<file path="src/rtl/uart_pkg.sv">
// Shared definitions for the UART receiver slice: FSM state encoding and default line timing.
package uart_pkg;

    typedef enum logic [2:0] {
        IDLE       = 3'd0,
        START      = 3'd1,
        DATA       = 3'd2,
        PARITY     = 3'd3,
        STOP       = 3'd4,
        BREAK_WAIT = 3'd5
    } rx_state_t;

    localparam int DEF_CLK_FREQ_HZ = 25_000_000;
    localparam int DEF_BAUD_RATE   = 115_200;

    // Whole clocks per bit at the default rates; handy for stimulus generation.
    localparam int BIT_CLKS = DEF_CLK_FREQ_HZ / DEF_BAUD_RATE;

endpackage : uart_pkg

</file>
<file path="src/rtl/baud_gen.sv">
// Fractional-N baud tick generator. The phase accumulator advances by BAUD_RATE each clock
// and wraps at CLK_FREQ_HZ; align preloads half a period so the first tick lands mid-bit.
module baud_gen
    import uart_pkg::*;
#(
    parameter int CLK_FREQ_HZ = DEF_CLK_FREQ_HZ,
    parameter int BAUD_RATE   = DEF_BAUD_RATE
) (
    input  logic clk,
    input  logic rst_n,
    input  logic en,
    input  logic align,
    output logic tick
);

    localparam logic [31:0] INC  = 32'(BAUD_RATE);
    localparam logic [31:0] MOD  = 32'(CLK_FREQ_HZ);
    localparam logic [31:0] HALF = 32'(CLK_FREQ_HZ / 2);

    logic [31:0] acc_r;
    logic [31:0] acc_next_s;
    logic        tick_r;

    assign acc_next_s = acc_r + INC;
    assign tick       = tick_r;

    // Phase accumulator with registered overflow tick; align wins over a disabled enable.
    always_ff @(posedge clk or negedge rst_n) begin
        if (!rst_n) begin
            acc_r  <= 32'd0;
            tick_r <= 1'b0;
        end else if (align) begin
            acc_r  <= HALF;
            tick_r <= 1'b0;
        end else if (!en) begin
            acc_r  <= 32'd0;
            tick_r <= 1'b0;
        end else if (acc_next_s >= MOD) begin
            acc_r  <= acc_next_s - MOD;
            tick_r <= 1'b1;
        end else begin
            acc_r  <= acc_next_s;
            tick_r <= 1'b0;
        end
    end

endmodule : baud_gen

</file>
<file path="src/rtl/uart_rx.sv">
// 8N1-style UART receiver with a one-entry valid/ready holding register.
// Define UART_RX_PARITY_EN to insert a parity bit between the data bits and the stop bit.
module uart_rx
    import uart_pkg::*;
#(
    parameter int CLK_FREQ_HZ = DEF_CLK_FREQ_HZ,
    parameter int BAUD_RATE   = DEF_BAUD_RATE,
    parameter int DATA_BITS   = 8,
    parameter int PARITY_ODD  = 0
) (
    input  logic                 clk,
    input  logic                 rst_n,
    input  logic                 rxd,
    output logic [DATA_BITS-1:0] rx_data,
    output logic                 rx_valid,
    input  logic                 rx_ready,
    output logic                 rx_frame_err,
    output logic                 rx_parity_err,
    output logic                 rx_overrun,
    output logic                 busy
);

    localparam int CNT_W = $clog2(DATA_BITS + 1);

    rx_state_t            state_r;
    logic                 rx_meta_r;
    logic                 rx_sync_r;
    logic                 rx_prev_r;
    logic                 start_edge_s;
    logic                 tick_s;
    logic                 en_s;
    logic                 align_s;
    logic [CNT_W-1:0]     bit_cnt_r;
    logic [DATA_BITS-1:0] shift_r;
    logic [DATA_BITS-1:0] rx_data_r;
    logic                 valid_r;
    logic                 ferr_r;
    logic                 perr_r;
    logic                 ovr_r;
    logic                 busy_r;
    logic                 parity_err_s;

    // Two-flop synchroniser plus a delayed copy for falling-edge detection; idle line is high.
    always_ff @(posedge clk or negedge rst_n) begin
        if (!rst_n) begin
            rx_meta_r <= 1'b1;
            rx_sync_r <= 1'b1;
            rx_prev_r <= 1'b1;
        end else begin
            rx_meta_r <= rxd;
            rx_sync_r <= rx_meta_r;
            rx_prev_r <= rx_sync_r;
        end
    end

    assign start_edge_s = rx_prev_r & ~rx_sync_r;
    assign en_s         = (state_r != IDLE);
    assign align_s      = (state_r == IDLE) & start_edge_s;

    baud_gen #(
        .CLK_FREQ_HZ (CLK_FREQ_HZ),
        .BAUD_RATE   (BAUD_RATE)
    ) u_baud_gen (
        .clk   (clk),
        .rst_n (rst_n),
        .en    (en_s),
        .align (align_s),
        .tick  (tick_s)
    );

`ifdef UART_RX_PARITY_EN
    localparam logic PAR_SENSE = (PARITY_ODD != 0);
    logic par_bit_r;

    // Received parity differs from XOR of the data bits (inverted for odd sense).
    assign parity_err_s = par_bit_r ^ (^shift_r) ^ PAR_SENSE;

    // Parity bit is captured on its own mid-bit tick.
    always_ff @(posedge clk or negedge rst_n) begin
        if (!rst_n) begin
            par_bit_r <= 1'b0;
        end else if ((state_r == PARITY) && tick_s) begin
            par_bit_r <= rx_sync_r;
        end else begin
            par_bit_r <= par_bit_r;
        end
    end
`else
    logic unused_s;

    assign parity_err_s = 1'b0;
    assign unused_s     = (PARITY_ODD != 0);
`endif

    // Receive FSM with the holding register; a completed frame overrides the same-cycle drain.
    always_ff @(posedge clk or negedge rst_n) begin
        if (!rst_n) begin
            state_r   <= IDLE;
            bit_cnt_r <= '0;
            shift_r   <= '0;
            rx_data_r <= '0;
            valid_r   <= 1'b0;
            ferr_r    <= 1'b0;
            perr_r    <= 1'b0;
            ovr_r     <= 1'b0;
            busy_r    <= 1'b0;
        end else begin
            ovr_r <= 1'b0;
            if (valid_r && rx_ready) begin
                valid_r <= 1'b0;
            end
            case (state_r)
                IDLE: begin
                    if (start_edge_s) begin
                        state_r   <= START;
                        bit_cnt_r <= '0;
                        busy_r    <= 1'b1;
                    end
                end
                START: begin
                    if (tick_s) begin
                        if (rx_sync_r) begin
                            state_r <= IDLE;
                            busy_r  <= 1'b0;
                        end else begin
                            state_r <= DATA;
                        end
                    end
                end
                DATA: begin
                    if (tick_s) begin
                        shift_r   <= {rx_sync_r, shift_r[DATA_BITS-1:1]};
                        bit_cnt_r <= bit_cnt_r + CNT_W'(1);
                        if (bit_cnt_r == CNT_W'(DATA_BITS - 1)) begin
`ifdef UART_RX_PARITY_EN
                            state_r <= PARITY;
`else
                            state_r <= STOP;
`endif
                        end
                    end
                end
`ifdef UART_RX_PARITY_EN
                PARITY: begin
                    if (tick_s) begin
                        state_r <= STOP;
                    end
                end
`endif
                STOP: begin
                    if (tick_s) begin
                        if (!valid_r || rx_ready) begin
                            rx_data_r <= shift_r;
                            ferr_r    <= ~rx_sync_r;
                            perr_r    <= parity_err_s;
                            valid_r   <= 1'b1;
                        end else begin
                            ovr_r <= 1'b1;
                        end
                        // A low stop bit may be a break; wait for the line to recover.
                        if (rx_sync_r) begin
                            state_r <= IDLE;
                            busy_r  <= 1'b0;
                        end else begin
                            state_r <= BREAK_WAIT;
                        end
                    end
                end
                BREAK_WAIT: begin
                    if (rx_sync_r) begin
                        state_r <= IDLE;
                        busy_r  <= 1'b0;
                    end
                end
                default: begin
                    state_r <= IDLE;
                    busy_r  <= 1'b0;
                end
            endcase
        end
    end

    assign rx_data       = rx_data_r;
    assign rx_valid      = valid_r;
    assign rx_frame_err  = ferr_r;
    assign rx_parity_err = perr_r;
    assign rx_overrun    = ovr_r;
    assign busy          = busy_r;

endmodule : uart_rx
</file>
<file path="config.mk">
export PLATFORM = asap7
export DESIGN_NAME = uart_rx
export DESIGN_NICKNAME = d
export VERILOG_FILES = /design/src/rtl/uart_pkg.sv /design/src/rtl/baud_gen.sv /design/src/rtl/uart_rx.sv
export SDC_FILE = /design/constraint.sdc
export NUM_CORES = 1
export LEC_CHECK = 0
export ABC_CLOCK_PERIOD_IN_PS = 1050
export BUFFER_PORTS_ARGS = -buffer_cell BUFx2_ASAP7_75t_R
export CELL_PAD_IN_SITES_DETAIL_PLACEMENT = 0
export CELL_PAD_IN_SITES_GLOBAL_PLACEMENT = 1
export CORE_MARGIN = 0.75
export CORE_UTILIZATION = 40
export CORNER = WC
export DETAILED_ROUTE_END_ITERATION = 10
export PLACE_DENSITY = 0.65
export SETUP_SLACK_MARGIN = 30.0
export SLEW_MARGIN = 20
export SYNTH_ARGS = -nofsm -noshare
export SYNTH_HDL_FRONTEND = slang
export SYNTH_SLANG_ARGS = --single-unit
</file>
<file path="constraint.sdc">
# times in ps, capacitances in fF
create_clock -name clk -period 1050 [get_ports clk]
set_clock_uncertainty 5 [all_clocks]
set_input_delay 105 -clock clk [delete_from_list [all_inputs] [get_ports clk]]
set_output_delay 105 -clock clk [all_outputs]
set_load 1 [all_outputs]
</file>
==> reports/qor.tcl, run 1 <==
set qor(drc) 0
set qor(yosys_warnings) 1
set qor(insertedDiodeCount) 0
set qor(clock_path_buffers) 2
set qor(asyncSetResetFlopFracSynth_pct) 100
set qor(cts_buffers) 9
set qor(timing.setup.critical_path_class) {flip-flop to flip-flop}
set qor(detailed_place_hpwl_um) 614
set qor(worst-endpoint-required_ps) 1105
set qor(drt-wirelength-per-cell_um) 1.70
set qor(post_synth_top_flop) {DFFASRHQNx1_ASAP7_75t_R}
set qor(critical_path.startpoint) {u_baud_gen.acc_r[10]}
set qor(horizontal_die_dimension_um) 12.8
set qor(finalCritPeriodShare_pct) 67.1
set qor(grt_pass1_wl_um) 1460
set qor(post_synthesis_cell_type_count) 40
set qor(tritoncts) {built}
set qor(dr_total_vias) 3258
set qor(drtPass1Iterations) 3
set qor(timing.final.setup_violations) 0
set qor(number_of_global_route_vias_before_repair) 3043
set qor(p_leak_nw) 538
set qor(cts_clk_pin_slew_worst_paths_ps) 31
set qor(critPathLaunchType) {flip-flop}
set qor(syn-mean-instance-area_um2) 0.143
set qor(r2r_slack_ps) 345
set qor(cp.arrival_ps) 761
set qor(hold_viol) 0
set qor(max-vdd-ir-drop_mv) 2.82
set qor(tightestPinTransition_ps) 223
set qor(port_buffer_count) 15
set qor(floorplan.rows) 41
set qor(floorplan.die.height_um) 12.8
set qor(post_route_cells_drive_above_1_share_pct) 31.7
set qor(layout-area-overhead-vs-synth_pct) 12.1
set qor(starting_density_of_the_core_pct) 40.9
set qor(clock_tree.htree_level_count) 3
set qor(top_level_ports) 17
set qor(post-route-min-period_ps) 705
set qor(worst_r2r_startpoint) {u_baud_gen.acc_r[10]}
set qor(synth.yosys.seq_area_share_pct) 42.4
set qor(power.density_nw_per_um2) 4590
set qor(gp_congestion) 0.533
set qor(timing_max_transition_violations_final) 0
set qor(timing.setup.tns_ps) 0
set qor(num-nets-final) 425
set qor(initialDrtViolationCount) 62
set qor(postSynthCellCount) 355
set qor(routed-wl-m3_um) 405
set qor(clock_sinks) 57
set qor(m2_layer_wirelength_in_the_final_routing_um) 396
set qor(m4WireLength_um) 37
set qor(max_slew_margin_pct) 30.2
set qor(rsz0062_at_grt) {no}
set qor(worst_slack_ps) 345
set qor(placement.setup.worst_slack_ps) 351
set qor(crit_fanout) 14
set qor(fmaxAchievable_ghz) 1.42
set qor(min-delay-path-class) {primary input to async pin}
set qor(critical_path.endpoint_type) {flip-flop}
set qor(final_core_util_pct) 45.9
set qor(post_cts_resize_count) 0
set qor(post_synth_instance_area_um2) 50.9
set qor(grt_max_degree) 31
set qor(route.final.wire_length_um) 864
set qor(grt-ovfl-total) 0
set qor(die_area_um2) 163
set qor(detail_route.vias_per_cell) 6.41
set qor(track_usage_pct) 7.08
set qor(route.antenna.remaining_nets) 0
set qor(run_status) {complete, no violations}
set qor(yosys_register_bits) 57
set qor(max-cap-violations) 0
set qor(core_region_area_um2) 124
set qor(worstSkewPairLatency_ps) 92
set qor(clockRootBuffer) {BUFx4_ASAP7_75t_R}
==> synthesized netlist by cell type, types with 9 or more instances <==
cell type                instances  area [um^2]
DFFASRHQNx1_ASAP7_75t_R         57         21.6
INVx1_ASAP7_75t_R               33         1.44
AND2x2_ASAP7_75t_R              31         2.71
OA21x2_ASAP7_75t_R              26         2.65
AO21x1_ASAP7_75t_R              23         2.01
NOR2x1_ASAP7_75t_R              22         1.92
NAND2x1_ASAP7_75t_R             19         1.66
AOI21x1_ASAP7_75t_R             14         1.63
OR3x1_ASAP7_75t_R               14         1.22
XNOR2x2_ASAP7_75t_R             14         2.25
AND3x1_ASAP7_75t_R              13         1.14
BUFx2_ASAP7_75t_R               13        0.948
OAI21x1_ASAP7_75t_R              9         1.05
OR2x2_ASAP7_75t_R                9        0.787
==> worst max-delay path, stage by stage, from the launching register on <==
cell and delay [ps]:
DFFASRHQNx1_ASAP7_75t_R 127, OR5x1_ASAP7_75t_R 94, AOI211x1_ASAP7_75t_R 82, NAND2x1_ASAP7_75t_R 66, AND5x1_ASAP7_75t_R 73, OA22x2_ASAP7_75t_R 75
AO21x1_ASAP7_75t_R 64, OR3x1_ASAP7_75t_R 35, AND4x1_ASAP7_75t_R 45
==> final cells by class <==
type,instances,area [um^2]
well taps,82,2.39
clock buffers,12,1.34
inverters,33,1.44
clock inverters,4,0.321
flip-flops and latches,57,21.6
multi-input cells,245,26.2
repair buffers,17,1.25
tie cells,58,2.54
fillers,689,67.3
==> layout by cell type, fill, tap and decap left out, types with 4 or more instances in the layout <==
master,count
XNOR2x2_ASAP7_75t_R,14
NOR2x1_ASAP7_75t_R,22
BUFx4_ASAP7_75t_R,9
AND4x1_ASAP7_75t_R,4
XNOR2x1_ASAP7_75t_R,6
BUFx2_ASAP7_75t_R,17
OAI21x1_ASAP7_75t_R,9
OR2x2_ASAP7_75t_R,9
TIEHIx1_ASAP7_75t_R,57
AND2x2_ASAP7_75t_R,31
AOI21x1_ASAP7_75t_R,14
AND3x1_ASAP7_75t_R,13
XOR2x2_ASAP7_75t_R,4
AO21x1_ASAP7_75t_R,23
AOI211x1_ASAP7_75t_R,7
OR4x1_ASAP7_75t_R,4
INVx1_ASAP7_75t_R,33
OA211x2_ASAP7_75t_R,6
NAND2x1_ASAP7_75t_R,19
OA21x2_ASAP7_75t_R,26
DFFASRHQNx1_ASAP7_75t_R,57
OR3x1_ASAP7_75t_R,14
==> where the power goes <==
| group | leakage [nW] | internal (mW) | switching, mW |
|---|---|---|---|
| clock network | 27.3 | 0.0191 | 0.0196 |
| logic | 391 | 0.0753 | 0.0643 |
| registers | 119 | 0.0622 | 0.0208 |
| total | 538 | 0.157 | 0.105 |
==> through the flow <==
| stage | cell area [um^2] | std cells | power, mW | hold WS (ps) |
|---|---|---|---|---|
| after global routing | 57.1 | 508 | 0.274 | 18.9 |
| after CTS | 57.0 | 507 | 0.263 | 4.42 |
| after floorplan | 53.4 | 411 | 0.213 | 57.2 |
| after detailed placement | 55.3 | 491 | 0.224 | 64.4 |
| after global placement | 55.3 | 491 | 0.224 | 62.6 |
| final | 57.1 | 508 | 0.262 | 20.7 |
==> cells by family after synthesis <==
family,Yosys count,share of synthesized area (%)
AND/OR/NAND/NOR,129,23.4
AO/OA/AOI/OAI,92,20.3
flip-flops,57,42.4
buffers and inverters,51,5.96
XOR/XNOR,24,7.73
other,2,0.172
==> path summary, 6_finish.rpt <==
check	endpoint	cells past startpoint
setup reg to reg	u_baud_gen.acc_r[12]	8
max in group asynchronous	u_baud_gen.acc_r[21]	2
hold reg to reg	rx_sync_r	1
setup / recovery	u_baud_gen.acc_r[12]	8
min in group clk	rx_meta_r	2
hold / removal	state_r[2]	1
==> flip-flops by register name, indices dropped and copies added (netlist names), 3 cells and up <==
signal	flops
bit_cnt_r	4
state_r	3
u_baud_gen.acc_r	26
rx_data	8
shift_r	8
==> routing by layer <==
metal	GRT usage (%)	share of wire (%)	up-vias
M6	0	0	0
M5	3.04	2.9	0
M2	17.3	46	1871
M3	13.0	47	99
M7	0	0	-
M4	1.68	4.3	29
M1	-	-	1259
==> repair_timing <==
| item | 4_1_cts | 5_1_grt |
|---|---|---|
| endpoints found under the setup margin | 0 | 0 |
| hold buffers | 0 | 1 |
| hold endpoints to repair | 0 | 1 |
| setup buffers | 0 | 0 |
(Power assumes the default switching activity.)
==> inputs of run 2 (changes only) <==
--- a/config.mk
+++ b/config.mk
@@ -5,7 +5,8 @@
 export SDC_FILE = /design/constraint.sdc
 export NUM_CORES = 1
 export LEC_CHECK = 0
-export ABC_CLOCK_PERIOD_IN_PS = 1050
+export ABC_AREA = 1
+export ABC_CLOCK_PERIOD_IN_PS = 710
 export BUFFER_PORTS_ARGS = -buffer_cell BUFx2_ASAP7_75t_R
 export CELL_PAD_IN_SITES_DETAIL_PLACEMENT = 0
 export CELL_PAD_IN_SITES_GLOBAL_PLACEMENT = 1
==> constraint.sdc (replaced) <==
# times in ps, capacitances in fF
create_clock -name clk -period 710 [get_ports clk]
set_clock_uncertainty 5 [all_clocks]
set_input_delay 71 -clock clk [delete_from_list [all_inputs] [get_ports clk]]
set_output_delay 71 -clock clk [all_outputs]
set_load 1 [all_outputs]
==> run 2 against run 1 <==
Effect of this change:
- via count up 10%
- total power rose by 80%
- combinational power grew 110%
- flip-flop and latch count unchanged
- sequential power grew 42%
- cell area up 11%
- setup slack lost 280 ps
- worst hold slack lost 13 ps
- critical path type unchanged
- largest cell class unchanged
- highest routed layer unchanged
==> reports/qor.tcl, run 2 <==
set qor(run_status) {complete, no violations}
set qor(initialDrtViolationCount) 57 ;# -8.1%
set qor(share_seq_of_total_power_pct) 25.0 ;# -6.7 points
set qor(cts_buffers) 9 ;# unchanged
set qor(post_layout_nonfiller_instances) 588 ;# +16%
set qor(detail_route.vias_per_cell) 6.10 ;# -5.0%
set qor(core_region_area_um2) 135 ;# +8.9%
set qor(grt_pass1_wl_um) 1620 ;# +11%
set qor(whs_endpoint) {rx_overrun}
set qor(timing.setup.tns_ps) 0 ;# unchanged
set qor(post-route-min-period_ps) 646 ;# -58.6 ps
set qor(layout_common_cells) {INVx1_ASAP7_75t_R, DFFASRHQNx1_ASAP7_75t_R, TIEHIx1_ASAP7_75t_R, NOR2x1_ASAP7_75t_R, OAI21x1_ASAP7_75t_R}
set qor(drtPass1Iterations) 3 ;# unchanged
set qor(synth_top_cell_by_area) {DFFASRHQNx1_ASAP7_75t_R}
set qor(num-nets-final) 501 ;# +18%
set qor(clock_sinks) 57 ;# unchanged
set qor(largest_register_ff_count) 26 ;# unchanged
set qor(yosys_register_bits) 57 ;# unchanged
set qor(worst-r2r-cell-count) 12 ;# +4
set qor(regMostFlops) {u_baud_gen.acc_r}
set qor(dr_total_vias) 3584 ;# +10%
set qor(post_synthesis_cell_type_count) 32 ;# -20%
set qor(holdPathStages) 3
set qor(p_leak_nw) 571 ;# +6.1%
set qor(synth.yosys.seq_area_share_pct) 39.4 ;# -3.1 points
set qor(layout-area-overhead-vs-synth_pct) 15.1
set qor(cts_clk_pin_slew_worst_paths_ps) 34 ;# +3 ps
set qor(cp.arrival_ps) 700 ;# -61 ps
set qor(horizontal_die_dimension_um) 13.2 ;# +3.4%
set qor(synth.most_common_cell) {INVx1_ASAP7_75t_R}
set qor(detailed_place_hpwl_um) 737 ;# +20%
set qor(max-cap-violations) 0 ;# unchanged
set qor(post_route_cells_drive_above_1_share_pct) 21.3 ;# -10 points
set qor(top_level_ports) 17 ;# unchanged
set qor(final_core_util_pct) 46.7 ;# +0.78 points
set qor(postSynthCellCount) 408 ;# +15%
set qor(grt-ovfl-total) 0 ;# unchanged
set qor(final_common_cell) {INVx1_ASAP7_75t_R}
set qor(drc) 0 ;# unchanged
set qor(max_slew_margin_pct) 27.7 ;# -2.5 points
set qor(min-delay-path-class) {primary input to flip-flop}
set qor(combinational_power_share_pct) 63.2 ;# +9.7 points
set qor(route.antenna.remaining_nets) 0 ;# unchanged
set qor(worstSkewPairLatency_ps) 92 ;# about the same
set qor(insertedDiodeCount) 0 ;# unchanged
set qor(timing.final.setup_violations) 0 ;# unchanged
set qor(post_synth_instance_area_um2) 54.9 ;# +7.8%
set qor(clock_tree.htree_level_count) 3 ;# unchanged
set qor(max-vdd-ir-drop_mv) 1.94 ;# -31%
set qor(post_synth_top_flop) {DFFASRHQNx1_ASAP7_75t_R}
set qor(min-delay-start) {rx_ready}
set qor(timing_max_transition_violations_final) 0 ;# unchanged
set qor(r2r_slack_ps) 64 ;# -281 ps
set qor(gp_congestion) 0.538 ;# +0.92%
set qor(crit_fanout) 9 ;# -5
set qor(critical_path.endpoint_type) {flip-flop}
set qor(fmaxAchievable_ghz) 1.55 ;# +9.1%
set qor(clockRootBuffer) {BUFx4_ASAP7_75t_R}
set qor(asyncSetResetFlopFracSynth_pct) 100 ;# unchanged
set qor(worst-endpoint-required_ps) 763 ;# -342 ps
set qor(synth_top_cells_by_area) {DFFASRHQNx1_ASAP7_75t_R, OAI21x1_ASAP7_75t_R, NOR2x1_ASAP7_75t_R, AOI21x1_ASAP7_75t_R, INVx1_ASAP7_75t_R}
set qor(route.final.wire_length_um) 974 ;# +13%
set qor(power_report.internal_total_mw) 0.243 ;# +55%
set qor(power.density_nw_per_um2) 7440 ;# +62%
set qor(port_buffer_count) 15 ;# unchanged
set qor(clock_path_buffers) 2 ;# unchanged
set qor(rsz0062_at_grt) {no}
set qor(yosys.area.top_type_share_pct) 39.4 ;# -3.1 points
set qor(synth.top_cells.by_count) {INVx1_ASAP7_75t_R, DFFASRHQNx1_ASAP7_75t_R, NOR2x1_ASAP7_75t_R}
set qor(floorplan.die.height_um) 13.2 ;# +3.4%
set qor(syn-mean-instance-area_um2) 0.135 ;# -6.2%
set qor(yosys_warnings) 1 ;# unchanged
set qor(hold_viol) 0 ;# unchanged
set qor(number_of_global_route_vias_before_repair) 3404 ;# +12%
set qor(worst_r2r_startpoint) {u_baud_gen.acc_r[10]}
set qor(pwr-share-clk_pct) 11.8 ;# -3.0 points
set qor(track_usage_pct) 7.32 ;# +0.24 points
set qor(floorplan.rows) 43 ;# +4.9%
set qor(switching_component_of_the_power_mw) 0.226 ;# +120%
set qor(grt_max_degree) 43 ;# +39%
set qor(starting_density_of_the_core_pct) 40.5 ;# -0.40 points
set qor(n_fill_cell) 715 ;# +3.8%
set qor(tightestPinTransition_ps) 231 ;# +8.16 ps
set qor(finalCritPeriodShare_pct) 91.1 ;# +24 points
set qor(drt-wirelength-per-cell_um) 1.66 ;# -2.6%
set qor(timing.setup.critical_path_class) {flip-flop to flip-flop}
set qor(critPathLaunchType) {flip-flop}
set qor(p_sw_share_pct) 48.1 ;# +8.1 points
set qor(placed_cells_incl_taps) 562 ;# +14%
set qor(die_area_um2) 175 ;# +6.9%
set qor(reg2reg_to) {u_baud_gen.acc_r[12]}
set qor(tritoncts) {built}
## run 2: critical path: stages, from the launching register on
cell	delay, ps
DFFASRHQNx1_ASAP7_75t_R	128
NOR2x1_ASAP7_75t_R	46
NAND2x1_ASAP7_75t_R	24
OAI21x1_ASAP7_75t_R	57
NAND2x1_ASAP7_75t_R	45
NAND3x1_ASAP7_75t_R	52
NOR2x1_ASAP7_75t_R	29
NAND3x1_ASAP7_75t_R	34
AOI21x1_ASAP7_75t_R	37
BUFx3_ASAP7_75t_R	55
OAI21x1_ASAP7_75t_R	32
XOR2x2_ASAP7_75t_R	49
AOI21x1_ASAP7_75t_R	17
## run 2: how the worst max path moves through the flow
stage	startpoint	to	slack, ps
after floorplan	u_baud_gen.acc_r[10]	u_baud_gen.acc_r[25]	89
after global placement	u_baud_gen.acc_r[12]	u_baud_gen.acc_r[7]	38
after detailed placement	u_baud_gen.acc_r[10]	u_baud_gen.acc_r[28]	31
after CTS	u_baud_gen.acc_r[9]	u_baud_gen.acc_r[8]	34
after global routing	u_baud_gen.acc_r[10]	u_baud_gen.acc_r[12]	34
final	u_baud_gen.acc_r[10]	u_baud_gen.acc_r[12]	64
## run 2: power by group through the flow
stage	combinational (mW)	clock (mW)	sequential (mW)
2_1_floorplan	0.259	0	0.117
3_3_place_gp	0.288	0	0.121
3_5_place_dp	0.288	0	0.121
4_1_cts	0.294	0.0570	0.118
5_1_grt	0.315	0.0601	0.119
6_report	0.297	0.0555	0.118
## run 2: logic make-up (layout without fill, tap and decap cells)
family / after synthesis / after routing / share of synthesized area [%]
compound gates: 110 / 110 / 22.0
xor+xnor: 22 / 22 / 6.45
buf+inv: 81 / 119 / 7.41
flops: 57 / 57 / 39.4
other cells: 2 / 58 / 0.159
simple gates: 136 / 136 / 24.6
## run 2: cell type report
type / instances / area (um^2) / area share (%)
multi-input cells: 268 / 29.2 / 46.2
clock buffers: 9 / 0.919 / 1.45
flip-flops and latches: 57 / 21.6 / 34.2
well taps: 86 / 2.51 / 3.97
clock inverters: 7 / 0.671 / 1.06
inverters: 72 / 3.31 / 5.24
repair buffers: 31 / 2.46 / 3.90
tie cells: 58 / 2.54 / 4.01
## run 2: metal layers
layer	routed length (um)	GRT usage (%)	share of wire, %
M2	432	17.9	44
M3	472	13.8	48
M4	46	1.75	4.7
M5	21	2.57	2.2
M6	0	0	0
M7	0	0	0
## run 2: stage by stage
| stage | hold slack, ps | cell area [um^2] | power (mW) | setup slack, ps |
|---|---|---|---|---|
| after floorplan | 23.2 | 57.4 | 0.376 | 89.4 |
| after global placement | 63.3 | 60.7 | 0.409 | 38.4 |
| after detailed placement | 65.2 | 60.7 | 0.409 | 30.8 |
| after global routing | 3.11 | 63.2 | 0.494 | 34.5 |
| after CTS | 3.20 | 62.8 | 0.469 | 34.2 |
| final | 7.43 | 63.2 | 0.470 | 63.5 |
## run 2: repair_timing
| action | in CTS | in global routing |
|---|---|---|
| setup buffers | 3 | 4 |
| gates resized for setup | 2 | 2 |
| hold buffers | 2 | 1 |
| pin swaps | 1 | 2 |
| hold endpoints to repair | 1 | 3 |
| setup endpoints to repair | 3 | 8 |
==> inputs of run 3 (changes only) <==
--- a/config.mk
+++ b/config.mk
@@ -13,8 +13,10 @@
 export CORE_MARGIN = 0.75
 export CORE_UTILIZATION = 40
 export CORNER = WC
+export CTS_BUF_LIST = BUFx4_ASAP7_75t_R BUFx8_ASAP7_75t_R
 export DETAILED_ROUTE_END_ITERATION = 10
-export PLACE_DENSITY = 0.65
+export PLACE_DENSITY_LB_ADDON = 0.08
+export REMOVE_ABC_BUFFERS = 1
 export SETUP_SLACK_MARGIN = 30.0
 export SLEW_MARGIN = 20
 export SYNTH_ARGS = -nofsm -noshare
==> run 3 against run 2 <==
Effect of this change:
- non-clock buffer count stayed put
- die area stayed put
- cell count stayed put
- global-route usage is 0.20 points lower
- critical endpoint unchanged
==> reports/qor.tcl, run 3 (synthesized netlist as in run 2, its figures left out) <==
set qor(run_status) {complete, no violations}
set qor(regMostFlops) {u_baud_gen.acc_r}
set qor(track_usage_pct) 7.12 ;# -0.20 points
set qor(crit_fanout) 10 ;# +1
set qor(power.density_nw_per_um2) 7400 ;# -0.49%
set qor(timing.final.setup_violations) 0 ;# unchanged
set qor(die_area_um2) 175 ;# unchanged
set qor(clockRootBuffer) {BUFx4_ASAP7_75t_R}
set qor(fmaxAchievable_ghz) 1.55 ;# about the same
set qor(final_common_cell) {INVx1_ASAP7_75t_R}
set qor(dr_total_vias) 3538 ;# -1.3%
set qor(worstSkewPairLatency_ps) 90 ;# -2 ps
set qor(timing.setup.tns_ps) 0 ;# unchanged
set qor(max-cap-violations) 0 ;# unchanged
set qor(cp.arrival_ps) 697 ;# -3 ps
set qor(port_buffer_count) 15 ;# unchanged
set qor(rsz0062_at_grt) {no}
set qor(number_of_global_route_vias_before_repair) 3336 ;# -2.0%
set qor(max-vdd-ir-drop_mv) 1.81 ;# -6.7%
set qor(gp_congestion) 0.547 ;# +1.7%
set qor(placement.setup.worst_slack_ps) 27.7 ;# -3.07 ps
set qor(timing.setup.critical_path_class) {flip-flop to flip-flop}
set qor(initialDrtViolationCount) 32 ;# -44%
set qor(p_leak_nw) 571 ;# about the same
set qor(num-nets-final) 501 ;# unchanged
set qor(layout-area-overhead-vs-synth_pct) 15.2 ;# about the same
set qor(top_level_ports) 17 ;# unchanged
set qor(drt-wirelength-per-cell_um) 1.62 ;# -2.4%
set qor(timing_max_transition_violations_final) 0 ;# unchanged
set qor(layout_common_cells) {INVx1_ASAP7_75t_R, DFFASRHQNx1_ASAP7_75t_R, TIEHIx1_ASAP7_75t_R, NOR2x1_ASAP7_75t_R, OAI21x1_ASAP7_75t_R}
set qor(final_core_util_pct) 46.7 ;# about the same
set qor(starting_density_of_the_core_pct) 40.5 ;# unchanged
set qor(tightestPinTransition_ps) 239 ;# +7.70 ps
set qor(hold_viol) 0 ;# unchanged
set qor(post_layout_instance_area_um2) 63.2 ;# about the same
set qor(cts_buffers) 9 ;# unchanged
set qor(core_region_area_um2) 135 ;# unchanged
set qor(route.final.wire_length_um) 951 ;# -2.4%
set qor(cts_clk_pin_slew_worst_paths_ps) 32 ;# -2 ps
set qor(insertedDiodeCount) 0 ;# unchanged
set qor(n_fill_cell) 728 ;# +1.8%
set qor(post-route-min-period_ps) 647 ;# +0.302 ps
set qor(drtPass1Iterations) 2 ;# -1
set qor(clock_tree.htree_level_count) 3 ;# unchanged
set qor(grt-ovfl-total) 0 ;# unchanged
set qor(detail_route.vias_per_cell) 6.02 ;# -1.3%
set qor(tritoncts) {built}
set qor(max_slew_margin_pct) 25.3 ;# -2.4 points
set qor(detailed_place_hpwl_um) 718 ;# -2.5%
set qor(critical_path.endpoint_type) {flip-flop}
set qor(worst-endpoint-required_ps) 760 ;# -3 ps
set qor(horizontal_die_dimension_um) 13.2 ;# unchanged
set qor(floorplan.rows) 43 ;# unchanged
set qor(finalCritPeriodShare_pct) 91.1 ;# about the same
set qor(grt_pass1_wl_um) 1580 ;# -2.1%
set qor(post_dp_cell_area_um2) 60.7 ;# about the same
set qor(grt_max_degree) 41 ;# -4.7%
set qor(largest_register_ff_count) 26 ;# unchanged
set qor(clock_sinks) 57 ;# unchanged
set qor(drc) 0 ;# unchanged
set qor(worst_slack_ps) 63.2 ;# -0.302 ps
set qor(min-delay-path-class) {primary input to flip-flop}
set qor(floorplan.die.height_um) 13.2 ;# unchanged
set qor(post_route_cells_drive_above_1_share_pct) 21.5 ;# +0.20 points
set qor(clock_path_buffers) 2 ;# unchanged
set qor(critPathLaunchType) {flip-flop}
set qor(route.antenna.remaining_nets) 0 ;# unchanged
run 3: worst max-delay path, cell delays in order (launching register included):
cell	delay, ps
DFFASRHQNx1_ASAP7_75t_R	120
NOR2x1_ASAP7_75t_R	46
NAND3x1_ASAP7_75t_R	52
INVx1_ASAP7_75t_R	38
NAND2x2_ASAP7_75t_R	41
NOR2x1_ASAP7_75t_R	35
AOI21x1_ASAP7_75t_R	32
OAI21x1_ASAP7_75t_R	29
NOR2x2_ASAP7_75t_R	23
NAND2x2_ASAP7_75t_R	19
BUFx2_ASAP7_75t_R	59
OAI21x1_ASAP7_75t_R	41
XOR2x2_ASAP7_75t_R	50
AOI21x1_ASAP7_75t_R	19
run 3: metrics by stage:
stage / hold slack (ps) / power (mW) / instances
2_1_floorplan: 23.2 / 0.371 / 455
3_3_place_gp: 64.9 / 0.410 / 562
3_5_place_dp: 64.1 / 0.409 / 562
4_1_cts: 0.715 / 0.463 / 580
5_1_grt: 2.77 / 0.492 / 588
6_report: 8.07 / 0.468 / 588
run 3: final cells by class:
type	instances	area [um^2]	share of cell area, %
Sequential cell	57	21.6	34.2
Tap cell	86	2.51	3.96
Multi-Input combinational cell	268	29.3	46.3
Tie cell	58	2.54	4.01
Timing Repair Buffer	31	2.52	3.99
Clock buffer	11	1.12	1.78
Inverter	72	3.31	5.23
Clock inverter	5	0.379	0.599
run 3: where the power goes:
part	internal [mW]	switching (mW)	leakage (nW)
clock network	0.0240	0.0290	23.8
registers	0.0935	0.0231	119
logic	0.128	0.170	427
total	0.245	0.222	571
run 3: per-layer routing:
| metal | vias to the layer above | routed length, um | GRT usage [%] |
|---|---|---|---|
| M1 | 1413 | - | - |
| M2 | 1997 | 434 | 17.5 |
| M3 | 100 | 446 | 13.4 |
| M4 | 28 | 46 | 1.68 |
| M5 | 0 | 23 | 2.48 |
| M6 | 0 | 0 | 0 |
| M7 | - | 0 | 0 |
run 3: path summary, 6_finish.rpt:
kind                                      startpoint                   end  slack [ps]  cells after the start
worst min register to register             rx_meta_r             rx_sync_r          64                      1
worst max register to register  u_baud_gen.acc_r[20]  u_baud_gen.acc_r[12]          63                     13
worst min-delay path                        rx_ready            rx_overrun           8                      3
max in group asynchronous                      rst_n  u_baud_gen.acc_r[17]         518                      3
worst max-delay path            u_baud_gen.acc_r[20]  u_baud_gen.acc_r[12]          63                     13
min in group asynchronous                      rst_n            rx_data[3]          20                      2
run 3: what timing repair did:
item | 4_1_cts | 5_1_grt
setup endpoints to repair | 2 | 21
hold buffers | 2 | 1
pin swaps | 0 | 1
gates resized for setup | 2 | 1
setup buffers | 0 | 7
hold endpoints to repair | 1 | 2
